<file path="config.mk">
export PLATFORM = ihp-sg13g2
export DESIGN_NAME = line_drawer
export DESIGN_NICKNAME = d
export VERILOG_FILES = /design/src/rtl/line_drawer.sv
export SDC_FILE = /design/constraint.sdc
export NUM_CORES = 1
export LEC_CHECK = 0
export ABC_AREA = 1
export CORE_UTILIZATION = 45
export DETAILED_ROUTE_END_ITERATION = 10
export DONT_BUFFER_PORTS = 1
export PLACE_DENSITY = 0.59
export SLEW_MARGIN = 10
export SYNTH_ARGS = -nofsm -noshare
export SYNTH_HDL_FRONTEND = slang
export SYNTH_SLANG_ARGS = --single-unit
</file>
<file path="constraint.sdc">
create_clock -name clk -period 3.3 [get_ports clk]
set_input_delay 0.33 -clock clk [delete_from_list [all_inputs] [get_ports clk]]
set_output_delay 0.33 -clock clk [all_outputs]
set_load 0.05 [all_outputs]
</file>
<file path="src/rtl/line_drawer.sv">
// Bresenham line rasteriser: walks (x0,y0)->(x1,y1) in any octant and streams one
// coloured pixel per accepted valid/ready handshake to the framebuffer writer.
//
// state | meaning
// IDLE  | waiting for start; busy low
// INIT  | compute deltas, step directions and initial error from latched endpoints
// DRAW  | present current pixel; advance on each accepted handshake
// DONE  | one-cycle done pulse, busy still high; returns to IDLE
module line_drawer #(
    parameter int XW = 10,
    parameter int YW = 9,
    parameter int CW = 8
) (
    input  logic          clk,
    input  logic          reset,
    input  logic          start,
    input  logic [XW-1:0] x0,
    input  logic [YW-1:0] y0,
    input  logic [XW-1:0] x1,
    input  logic [YW-1:0] y1,
    input  logic [CW-1:0] colour_i,
    input  logic          abort,
    output logic          busy,
    output logic          done,
    output logic          px_valid,
    input  logic          px_ready,
    output logic [XW-1:0] px_x,
    output logic [YW-1:0] px_y,
    output logic [CW-1:0] px_colour
);

    localparam int MW = (XW > YW) ? XW : YW;
    localparam int EW = MW + 2;

    typedef enum logic [1:0] {IDLE, INIT, DRAW, DONE} state_t;

    state_t               state;
    logic [XW-1:0]        x0_r, x1_r;
    logic [YW-1:0]        y0_r, y1_r;
    logic signed [EW-1:0] dx, dy, err;
    logic                 sx_neg, sy_neg;

    logic signed [EW-1:0] x0_e, x1_e, y0_e, y1_e;
    logic signed [EW-1:0] x_diff, y_diff, dx_init, dy_init;
    logic signed [EW:0]   e2, dx_w, dy_w;
    logic signed [EW-1:0] err_next;
    logic                 step_x, step_y, at_end;
    logic [XW-1:0]        x_next;
    logic [YW-1:0]        y_next;

    assign x0_e = signed'({{(EW-XW){1'b0}}, x0_r});
    assign x1_e = signed'({{(EW-XW){1'b0}}, x1_r});
    assign y0_e = signed'({{(EW-YW){1'b0}}, y0_r});
    assign y1_e = signed'({{(EW-YW){1'b0}}, y1_r});

    always_comb begin
        x_diff  = x1_e - x0_e;
        y_diff  = y1_e - y0_e;
        dx_init = (x_diff < 0) ? -x_diff : x_diff;
        dy_init = (y_diff < 0) ? y_diff : -y_diff;
    end

    // e2 needs one bit beyond err; both step decisions use the same old err.
    always_comb begin
        e2       = {err, 1'b0};
        dx_w     = {dx[EW-1], dx};
        dy_w     = {dy[EW-1], dy};
        at_end   = (px_x == x1_r) && (px_y == y1_r);
        step_x   = (e2 >= dy_w) && (px_x != x1_r);
        step_y   = (e2 <= dx_w) && (px_y != y1_r);
        err_next = err;
        if (step_x) err_next = err_next + dy;
        if (step_y) err_next = err_next + dx;
        x_next   = px_x;
        y_next   = px_y;
        if (step_x) x_next = sx_neg ? px_x - 1'b1 : px_x + 1'b1;
        if (step_y) y_next = sy_neg ? px_y - 1'b1 : px_y + 1'b1;
    end

    always_ff @(posedge clk) begin
        if (reset) begin
            state     <= IDLE;
            busy      <= 1'b0;
            done      <= 1'b0;
            px_valid  <= 1'b0;
            px_x      <= '0;
            px_y      <= '0;
            px_colour <= '0;
            x0_r      <= '0;
            x1_r      <= '0;
            y0_r      <= '0;
            y1_r      <= '0;
            dx        <= '0;
            dy        <= '0;
            err       <= '0;
            sx_neg    <= 1'b0;
            sy_neg    <= 1'b0;
        end else begin
            case (state)
                IDLE: begin
                    done <= 1'b0;
                    if (start) begin
                        x0_r      <= x0;
                        y0_r      <= y0;
                        x1_r      <= x1;
                        y1_r      <= y1;
                        px_colour <= colour_i;
                        busy      <= 1'b1;
                        state     <= INIT;
                    end
                end
                INIT: begin
                    if (abort) begin
                        done  <= 1'b1;
                        state <= DONE;
                    end else begin
                        dx       <= dx_init;
                        dy       <= dy_init;
                        err      <= dx_init + dy_init;
                        sx_neg   <= (x1_r < x0_r);
                        sy_neg   <= (y1_r < y0_r);
                        px_x     <= x0_r;
                        px_y     <= y0_r;
                        px_valid <= 1'b1;
                        state    <= DRAW;
                    end
                end
                DRAW: begin
                    // A final handshake coinciding with abort ends the line the same way.
                    if (abort || (px_ready && at_end)) begin
                        px_valid <= 1'b0;
                        done     <= 1'b1;
                        state    <= DONE;
                    end else if (px_ready) begin
                        err  <= err_next;
                        px_x <= x_next;
                        px_y <= y_next;
                    end
                end
                DONE: begin
                    done  <= 1'b0;
                    busy  <= 1'b0;
                    state <= IDLE;
                end
                default: begin
                    state    <= IDLE;
                    busy     <= 1'b0;
                    done     <= 1'b0;
                    px_valid <= 1'b0;
                end
            endcase
        end
    end

endmodule

</file>
==> Yosys cells after proc, flatten, opt, wreduce, memory -nomap -nowiden <==
Cells that the tools add are included.
{ "classes": {"muxes": 32, "bitwise": 1, "addsub": 11, "n_eq_ne": 15, "n_reduce_logical": 18, "n_lt_le_gt_ge": 6} }
{ "op_table": {"columns": ["operator", "n"], "rows": [
  ["2-to-1 mux 12 bit", 7],
  ["2-to-1 mux 10 bit", 5],
  ["2-to-1 mux 9 bit", 5],
  ["adder 12 bit", 3],
  ["case mux 12 bit (2 select lines)", 1],
  ["case mux 10 bit (2 select lines)", 1],
  ["case mux 9 bit (2 select lines)", 1],
  ["inequality test 2 bit (second input constant)", 8],
  ["greater-or-equal comparator 13 x 12 -> 1 bit", 1],
  ["less-or-equal comparator 13 x 12 -> 1 bit", 1],
  ["negation 10 -> 12 bit", 1],
  ["negation 11 -> 12 bit", 1],
  ["less-than comparator 11 x 1 -> 1 bit (second input constant)", 1],
  ["subtractor 10 x 10 -> 11 bit", 1],
  ["adder 10 x 1 -> 10 bit (second input constant)", 1],
  ["== test 10 bit", 1],
  ["less-than comparator 10 x 1 -> 1 bit (second input constant)", 1],
  ["less-than comparator 10 bit", 1],
  ["inequality test 10 bit", 1],
  ["AND reduction 2 bit", 5],
  ["AND reduction 5 bit", 2],
  ["subtractor 10 x 1 -> 10 bit (second input constant)", 1],
  ["subtractor 9 x 9 -> 10 bit", 1],
  ["adder 9 x 1 -> 9 bit (second input constant)", 1],
  ["19 further kinds", 31]
]} }
{ "totals": {"register_bits": 108} }

==> Logic depth before layout (Yosys ltp) <==
Gate-level depths: netlist of the first run.
{ "depth": {"depth_word": 8, "depth_mapped": 35} }

==> Least setup slack after synthesis of the first run <==
Ideal clock, no wire load.
{ "synth_timing": {"kind": "reg2reg", "start": "register x0_r[0]", "end": "register err[9]", "path_slack_ps": 1021, "t_arrival_ps": 2155, "path_buffers": 0, "setup_time_ps": 124, "synth_period_minus_slack_ps": 2279, "path_stages_with_launch": 32, "path_cell_list": "dfrbpq_1 -> inv_4 -> nor2_2 -> o21ai_1 -> nand2_2 -> nand2_2 -> nand2_2 -> nand3_1 -> nand3_1 -> nand2_2 -> nand2_2 -> nand2_2 -> nand3_1 -> nand2_2 -> nand2_2 -> nand2_2 -> xnor2_1 -> xnor2_1 -> nand2_2 -> nand2_2 -> nand2_2 -> nand2_2 -> nand2_2 -> nand3_1 -> nand3_1 -> nand2_2 -> nand2_2 -> nand2_2 -> nand2_2 -> nand2_2 -> nand3_1 -> a21oi_1"} }
{ "synth_via": {"elab_chain_len": 6, "word_cells_on_any_way": 7} }
{ "synth_rtl": {"columns": ["element", "line", "text"], "rows": [
  ["from (decl)", "38", "logic [XW-1:0] x0_r, x1_r;"],
  ["from (signal assigned)", "89", "x0_r <= '0;"],
  ["from (signal assigned)", "103", "x0_r <= x0;"],
  ["subtractor 10 x 10 -> 11 bit *", "57", "x_diff = x1_e - x0_e;"],
  ["negation 11 -> 12 bit / less-than comparator 11 x 1 -> 1 bit (equally long branches)", "59", "dx_init = (x_diff < 0) ? -x_diff : x_diff;"],
  ["2-to-1 mux 12 bit *", "59", null],
  ["adder 12 bit *", "119", "err <= dx_init + dy_init;"],
  ["2-to-1 mux 12 bit *", "113", "if (abort) begin"],
  ["case mux 12 bit (2 select lines) *", "99", "case (state)"],
  ["to (signal assigned)", "119", null],
  ["to (signal assigned)", "135", "err <= err_next;"],
  ["to (decl)", "40", "logic signed [EW-1:0] dx, dy, err;"]
]} }
Mark *: on every way between the ends. The rest lies on a longest branch, timed or not. The select of a mux whose other input is x is not followed.
A chain may end at the register's enable or synchronous reset.

==> Worst setup path after layout of the first run <==
{ "layout_timing": {"start": "register px_x[7]", "end": "register err[11]"} }
{ "layout_via": {"elab_chain_len": 8, "word_cells_on_any_way": 14} }
{ "layout_rtl": {"columns": ["element", "line", "text"], "rows": [
  ["from (decl)", "27", "output logic [XW-1:0] px_x,"],
  ["from (signal assigned)", "122", "px_x <= x0_r;"],
  ["from (signal assigned)", "136", "px_x <= x_next;"],
  ["inequality test 10 bit", "69", "step_x = (e2 >= dy_w) && (px_x != x1_r);"],
  ["logical AND 1 bit", "69", null],
  ["2-to-1 mux 12 bit", "72", "if (step_x) err_next = err_next + dy;"],
  ["adder 12 bit", "73", "if (step_y) err_next = err_next + dx;"],
  ["2-to-1 mux 12 bit", "73", null],
  ["2-to-1 mux 12 bit", "134", "end else if (px_ready) begin"],
  ["2-to-1 mux 12 bit", "130", "if (abort || (px_ready && at_end)) begin"],
  ["case mux 12 bit (2 select lines)", "99", null]
]} }
Several ways; a longest one is shown, not always the timed one. The select of a mux whose other input is x is not followed.

==> run metrics, run 1 <==
Clock transition at path regs=30 ps; H-tree levels=4; Ys Warns=1; Initial Util=0.458; Seq/Total Area, Yosys=0.364; Clock Tree Root=buf_8; CTS Hold Bufs=0; gr ovfl total=0; Period minus WS final=2890 ps; PD cells=350 mW/mm^2; GRT busiest layer=Metal2; flops & latches, synth=104; die width=211 um; DRT antenna net count=0; crit path max fanout=8; Hold Crit Start=reset; Vias=7271; Leak=0.989 uW; Metal4 Usage GRT=0; Global Route Usage Sum=0.0887; mean area per synthesized cell=12.5 um^2; Antenna diodes=0; number of remaining DRC errors=0; Setup Buffers After CTS=0; Post-Route WL=29.1 mm; fill cell count=1870; PnR Total Power=5460 uW; Place WS=436 ps; die area=0.0447 mm^2; failing checks=fanout limit; number of global-route vias before repair=7347; routed length per instance=23.2 um; Mapped Cells=1120; final setup skew=16.8 ps; commonest non-fill, non-tap cells in the layout=160 x inv_1, 153 x a21oi_1, 148 x nand2_1, 124 x o21ai_1; pin count of the biggest net entering global routing=17; Setup crit start=px_x[7]; core area=0.0305 mm^2; 1st-iter DRT viols=349; global-route wire length before repair=46.2 mm; Worst Path Required=3480 ps; Total Nets Final=1301; origin of the critical flop-to-flop path=px_x[7]; Layout Area Growth over Synthesis=11.3%; Hold WC Path Type=primary input to register; Worst-Margin Slew=401 ps; Bufs on Longest Clock Path=2; Setup TNS Final=0 ps; initial antenna violation count=0; Non-Filler Cell Area, Final=0.0156 mm^2; later-pin clock latency in the skew report=310 ps; kind of critical path=register to register; fin worst setup slack=407 ps; RSZ-0062 raised after global routing=false; fraction of layout cells with a size suffix above 1=0.0510; Final Hold Fails=0; # IOs=81; CTS Buf Count=17; worst path arrival time=3070 ps; status=finished, violations left; Slew HR=0.840; # setup viols final=0; DP HPWL=24.1 mm; Max IR drop VDD=9.48 mV; Metal3 Resource Use GR=0.150; Vias/cell=5.79; Max Cap Viol=0; DIE HEIGHT=211 um; Tapcells=0; GRT Metal2 Usage=0.211; Rows=46; fin crit share=0.877; fmax=346 MHz; Mapped Area=0.0140 mm^2; Cell Area, Placed=0.0148 mm^2; max-fanout violation count=1; GP Congestion=0.536; IO Port Bufs=0; critical path endpoint category=register; most common cell after layout, fill and taps aside=inv_1; TritonRoute pass-1 iters=4; Startpoint Class=register; number of library cell types mapped by synthesis=30; CTS sink cnt=104; Slew Viols, Final=0; CTS tree=done; Post-CTS Resized=0
-- cell usage after synthesis --
master,n,area [um^2]
and3_1,1,12.7
buf_1,48,348
buf_2,3,27.2
tiehi,1,7.26
inv_2,3,21.8
a21o_1,6,76.2
xor2_1,41,595
inv_1,152,827
a21oi_1,153,1390
nand3_1,34,308
a22oi_1,22,239
a221oi_1,11,160
nor2b_1,15,136
xnor2_1,58,842
a21oi_2,1,14.5
nor2_2,4,43.5
and2_1,8,72.6
nor2_1,98,711
nand4_1,8,87.1
o21ai_1,124,1120
nand2_1,148,1070
nor3_1,7,63.5
dfrbpq_1,104,5090
nor4_1,4,43.5
buf_4,1,14.5
inv_4,2,21.8
or2_1,1,9.07
nand2_2,37,403
nand2b_1,24,218
nand3b_1,1,12.7
-- stage by stage --
step                utilization  std cells  hold WS (ps)
finish                    0.510       1256          76.9
global route              0.510       1256          80.4
CTS                       0.510       1256          77.3
detailed placement        0.484       1231           301
global placement          0.484       1231           298
floorplan                     -       1223           277
-- area by class of cell --
cell class / count / area, um^2 / area share
Clock buffer: 17 / 749 / 0.0481
Clock inverter: 8 / 43.5 / 0.00279
Inverter: 157 / 871 / 0.0559
Multi-Input combinational cell: 806 / 7630 / 0.490
Sequential cell: 104 / 5090 / 0.327
Tie cell: 104 / 755 / 0.0484
Timing Repair Buffer: 60 / 435 / 0.0279
-- final timing paths --
check | to | slack, ps | cells after the start
max | err[11] | 410 | 27
min | px_x[9] | 80 | 1
max reg2reg | err[11] | 410 | 27
min reg2reg | y0_r[1] | 310 | 2
-- per-layer routing --
| metal | wire, um | up-vias |
|---|---|---|
| Metal1 | - | 3877 |
| Metal2 | 14700 | 3271 |
| Metal3 | 13600 | 117 |
| Metal4 | 789 | 6 |
| Metal5 | 25 | - |
-- power breakdown --
| group | total [uW] | internal [uW] | switching, uW |
|---|---|---|---|
| registers | 2100 | 1910 | 187 |
| clock network | 1120 | 734 | 386 |
| logic | 2240 | 811 | 1430 |
-- kinds of logic after synthesis --
kind of cell           after synthesis  synth area share
AO/OA/AOI/OAI                      317             0.214
other                                1          0.000519
XOR/XNOR                            99             0.103
AND/OR/NAND/NOR                    390             0.228
flip-flops                         104             0.364
buffers and inverters              209            0.0901
-- sequential cells by signal, summed over array words and instances, names as in the netlist, 2 cells and up --
register and flops:
y1_r 9, px_colour 8, px_x 10, y0_r 9, x1_r 10, dx 10, err 12, x0_r 10
px_y 9, dy 10, state 2
-- worst max-delay path, stage by stage (launching register included) --
cell and delay (ps):
dfrbpq_1 390, inv_1 100, a22oi_1 100, nand3_1 100, nor4_1 130, nand4_1 120
inv_1 110, a21oi_1 90, nand2_2 110, buf_1 200, nand2_1 80, nand2_1 70
nand2_1 80, a21oi_1 130, nand2_1 90, nand3_1 60, nand3_1 100, nand3_1 80
nand2_1 70, nand3_1 50, nand2_1 50, nand2_1 60, nand2_1 70, nand3_1 50
nand2_1 70, nor2_1 70, nor2_1 40, a21oi_1 70
Note: power is estimated with default switching activity, not from simulation.
==> inputs of run 2 (changes only) <==
ABC_AREA = unset   (was 1)
PLACE_DENSITY = 0.58   (was 0.59)
==> run metrics, run 2 <==
reg-to-reg endpoint=err[10]; CTS tree=done; Post-Route WL=35.6 mm; hold endpoint=state[0]; origin of the critical flop-to-flop path=y0_r[0]; Worst Path Required=3470 ps; dominant cells by area after synthesis=dfrbpq_1 30%, nand2_1 8.5%, a21oi_1 7.4%, nor2_1 6.1%, xnor2_1 6.1%; r2r setup slk=220 ps; # IOs=81; Startpoint Class=register; Period minus WS final=3080 ps; predominant post-synthesis flop cell=dfrbpq_1; Rows=50; Place WS=163 ps; initial antenna violation count=0; Crit path max-delay family=simple AND/OR/NAND/NOR gates; Max Cap Viol=0; gr ovfl total=0; Reg with most FFs=err; Vias/cell=6.08; Reg2Reg Depth=17; Antenna diodes=0; Worst-Margin Slew=461 ps; Bufs on Longest Clock Path=2; Seq/Total Area, Yosys=0.304; final setup skew=5.68 ps; core area=0.0364 mm^2; Slew HR=0.816; P_int=3220 uW; pin count of the biggest net entering global routing=106; Clock Tree Root=buf_8; sw frac=0.319; Clock transition at path regs=30 ps; Initial Util=0.461; CTS Buf Count=17; Leak=1.20 uW; number of remaining DRC errors=0; die width=228 um; Non-Filler Instances=1451; Worst Hold Depth=1; RSZ-0062 raised after global routing=false; worst path arrival time=3250 ps; GP Congestion=0.496; CTS sink cnt=104; most common cell after layout, fill and taps aside=nand2_1; TritonRoute pass-1 iters=5; DP HPWL=28.4 mm; fraction of layout cells with a size suffix above 1=0.0269; fin crit share=0.934; Yosys top cell area share=0.304; H-tree levels=4; Ys Warns=1; Max IR drop VDD=7.04 mV; clock power share=0.241; Net Sw Power=1510 uW; die area=0.0520 mm^2; failing checks=fanout limit; number of library cell types mapped by synthesis=37; mean area per synthesized cell=12.3 um^2; Vias=8817; worst path cell trace=nor2b_2, a221oi_1, nand3b_1, nand3_1, a21oi_2, nor4_2, buf_2, o21ai_1, nand2_1, a21oi_1, a22oi_1, nor3_1, nor4_2, a221oi_1, o21ai_1, and2_1, a221oi_1; Hold WC Path Type=primary input to register; global-route wire length before repair=56.5 mm; later-pin clock latency in the skew report=300 ps; Total Nets Final=1496; most numerous cell in the Yosys netlist=nand2_1; Post-synth top cells=196 x nand2_1, 142 x nor2_1, 136 x a21oi_1, 104 x dfrbpq_1; Hold Crit Start=reset; Reg power frac=0.412; Tapcells=0; DIE HEIGHT=228 um; Critical path buffers and inverters=1; Setup TNS Final=0 ps; number of global-route vias before repair=8737; fmax=325 MHz; commonest non-fill, non-tap cells in the layout=196 x nand2_1, 142 x nor2_1, 135 x a21oi_1, 104 x dfrbpq_1, 104 x tiehi; critical path endpoint category=register; combinational power share=0.347; PD cells=263 mW/mm^2; most frequent CP cell=a221oi_1; slowest library cell on the worst path=nor4_2; kind of critical path=register to register; Mapped Area=0.0168 mm^2; fin worst setup slack=219 ps; max incr delay on CP=340 ps; 1st-iter DRT viols=517; Slew Viols, Final=0; CTS Hold Bufs=0; max reg flops=12; Final Hold Fails=0; status=finished, violations left; flops & latches, synth=104; routed length per instance=24.5 um; max-fanout violation count=1; IO Port Bufs=0; cell taking the most area after synthesis=dfrbpq_1; Placed Instances=1422; Layout Area Growth over Synthesis=6.97%; Global Route Usage Sum=0.0925; # setup viols final=0; crit path max fanout=8; DRT antenna net count=0; Mapped Cells=1359
## run 2: cell count changes after synthesis, moves of 18 or more
cell,previous run,this run
mux2_1,0,18
o21ai_1,124,95
buf_1,48,95
inv_1,152,67
nand2_1,148,196
nor2_1,98,142
nor3_1,7,55
nand2_2,37,0
buf_2,3,22
nor2b_1,15,40
nand2b_1,24,44
## run 2: metrics by stage
step	total power (uW)	util	hold slack, ps	instance area [um^2]
5_1_grt	5000	0.493	97.4	17900
2_1_floorplan	3250	-	295	17500
4_1_cts	4730	0.492	104	17900
3_5_place_dp	3580	0.470	313	17100
3_3_place_gp	3570	0.470	309	17100
6_report	4720	0.493	92.9	17900
## run 2: cells by family after synthesis
family / Yosys count / share of synthesized area
buffers and inverters: 193 / 0.0842
AO/OA/AOI/OAI: 319 / 0.191
AND/OR/NAND/NOR: 626 / 0.317
flip-flops: 104 / 0.304
XOR/XNOR: 98 / 0.0848
multiplexers: 18 / 0.0195
other: 1 / 0.000433
## run 2: timing repair
action                                  in CTS  in global routing
setup buffers                                0                  4
endpoints found under the setup margin       0                  6
resized for setup                            0                  2
## run 2: worst max-delay path by stage
stage / startpoint / end / slack, ps / cells after the start
6_report: y0_r[0] / err[10] / 220 / 17
5_1_grt: x0_r[0] / err[10] / 4 / 17
4_1_cts: x0_r[0] / err[10] / 150 / 16
3_5_place_dp: x0_r[0] / err[10] / 160 / 16
3_3_place_gp: x0_r[0] / err[10] / 280 / 16
2_1_floorplan: y0_r[0] / err[10] / 650 / 19
## run 2: worst register-to-register path: cells and delay by family, from the launching register on
kind / cells / stage delay (ps)
compound gates: 8 / 1010
flops: 1 / 240
buf+inv: 1 / 220
simple gates: 8 / 1480
## run 2: area by class of cell
type | instances | area, um^2
flip-flops and latches | 104 | 5090
clock inverters | 8 | 43.5
fillers | 2290 | 18400
inverters | 67 | 365
multi-input cells | 1061 | 10300
tie cells | 104 | 755
clock buffers | 17 | 749
repair buffers | 90 | 659
## run 2: per-layer routing
metal	global-route usage	vias up	wire length, um
Metal5	0	-	6
Metal4	0	2	721
Metal3	0.148	147	15900
Metal2	0.230	3963	19000
Metal1	-	4705	-
## run 2: power groups by stage
stage / clock [uW] / sequential [uW] / combinational [uW]
6_report: 1140 / 1950 / 1640
5_1_grt: 1210 / 1960 / 1820
4_1_cts: 1160 / 1950 / 1620
3_5_place_dp: 0 / 1970 / 1620
3_3_place_gp: 0 / 1960 / 1600
2_1_floorplan: 0 / 1900 / 1350
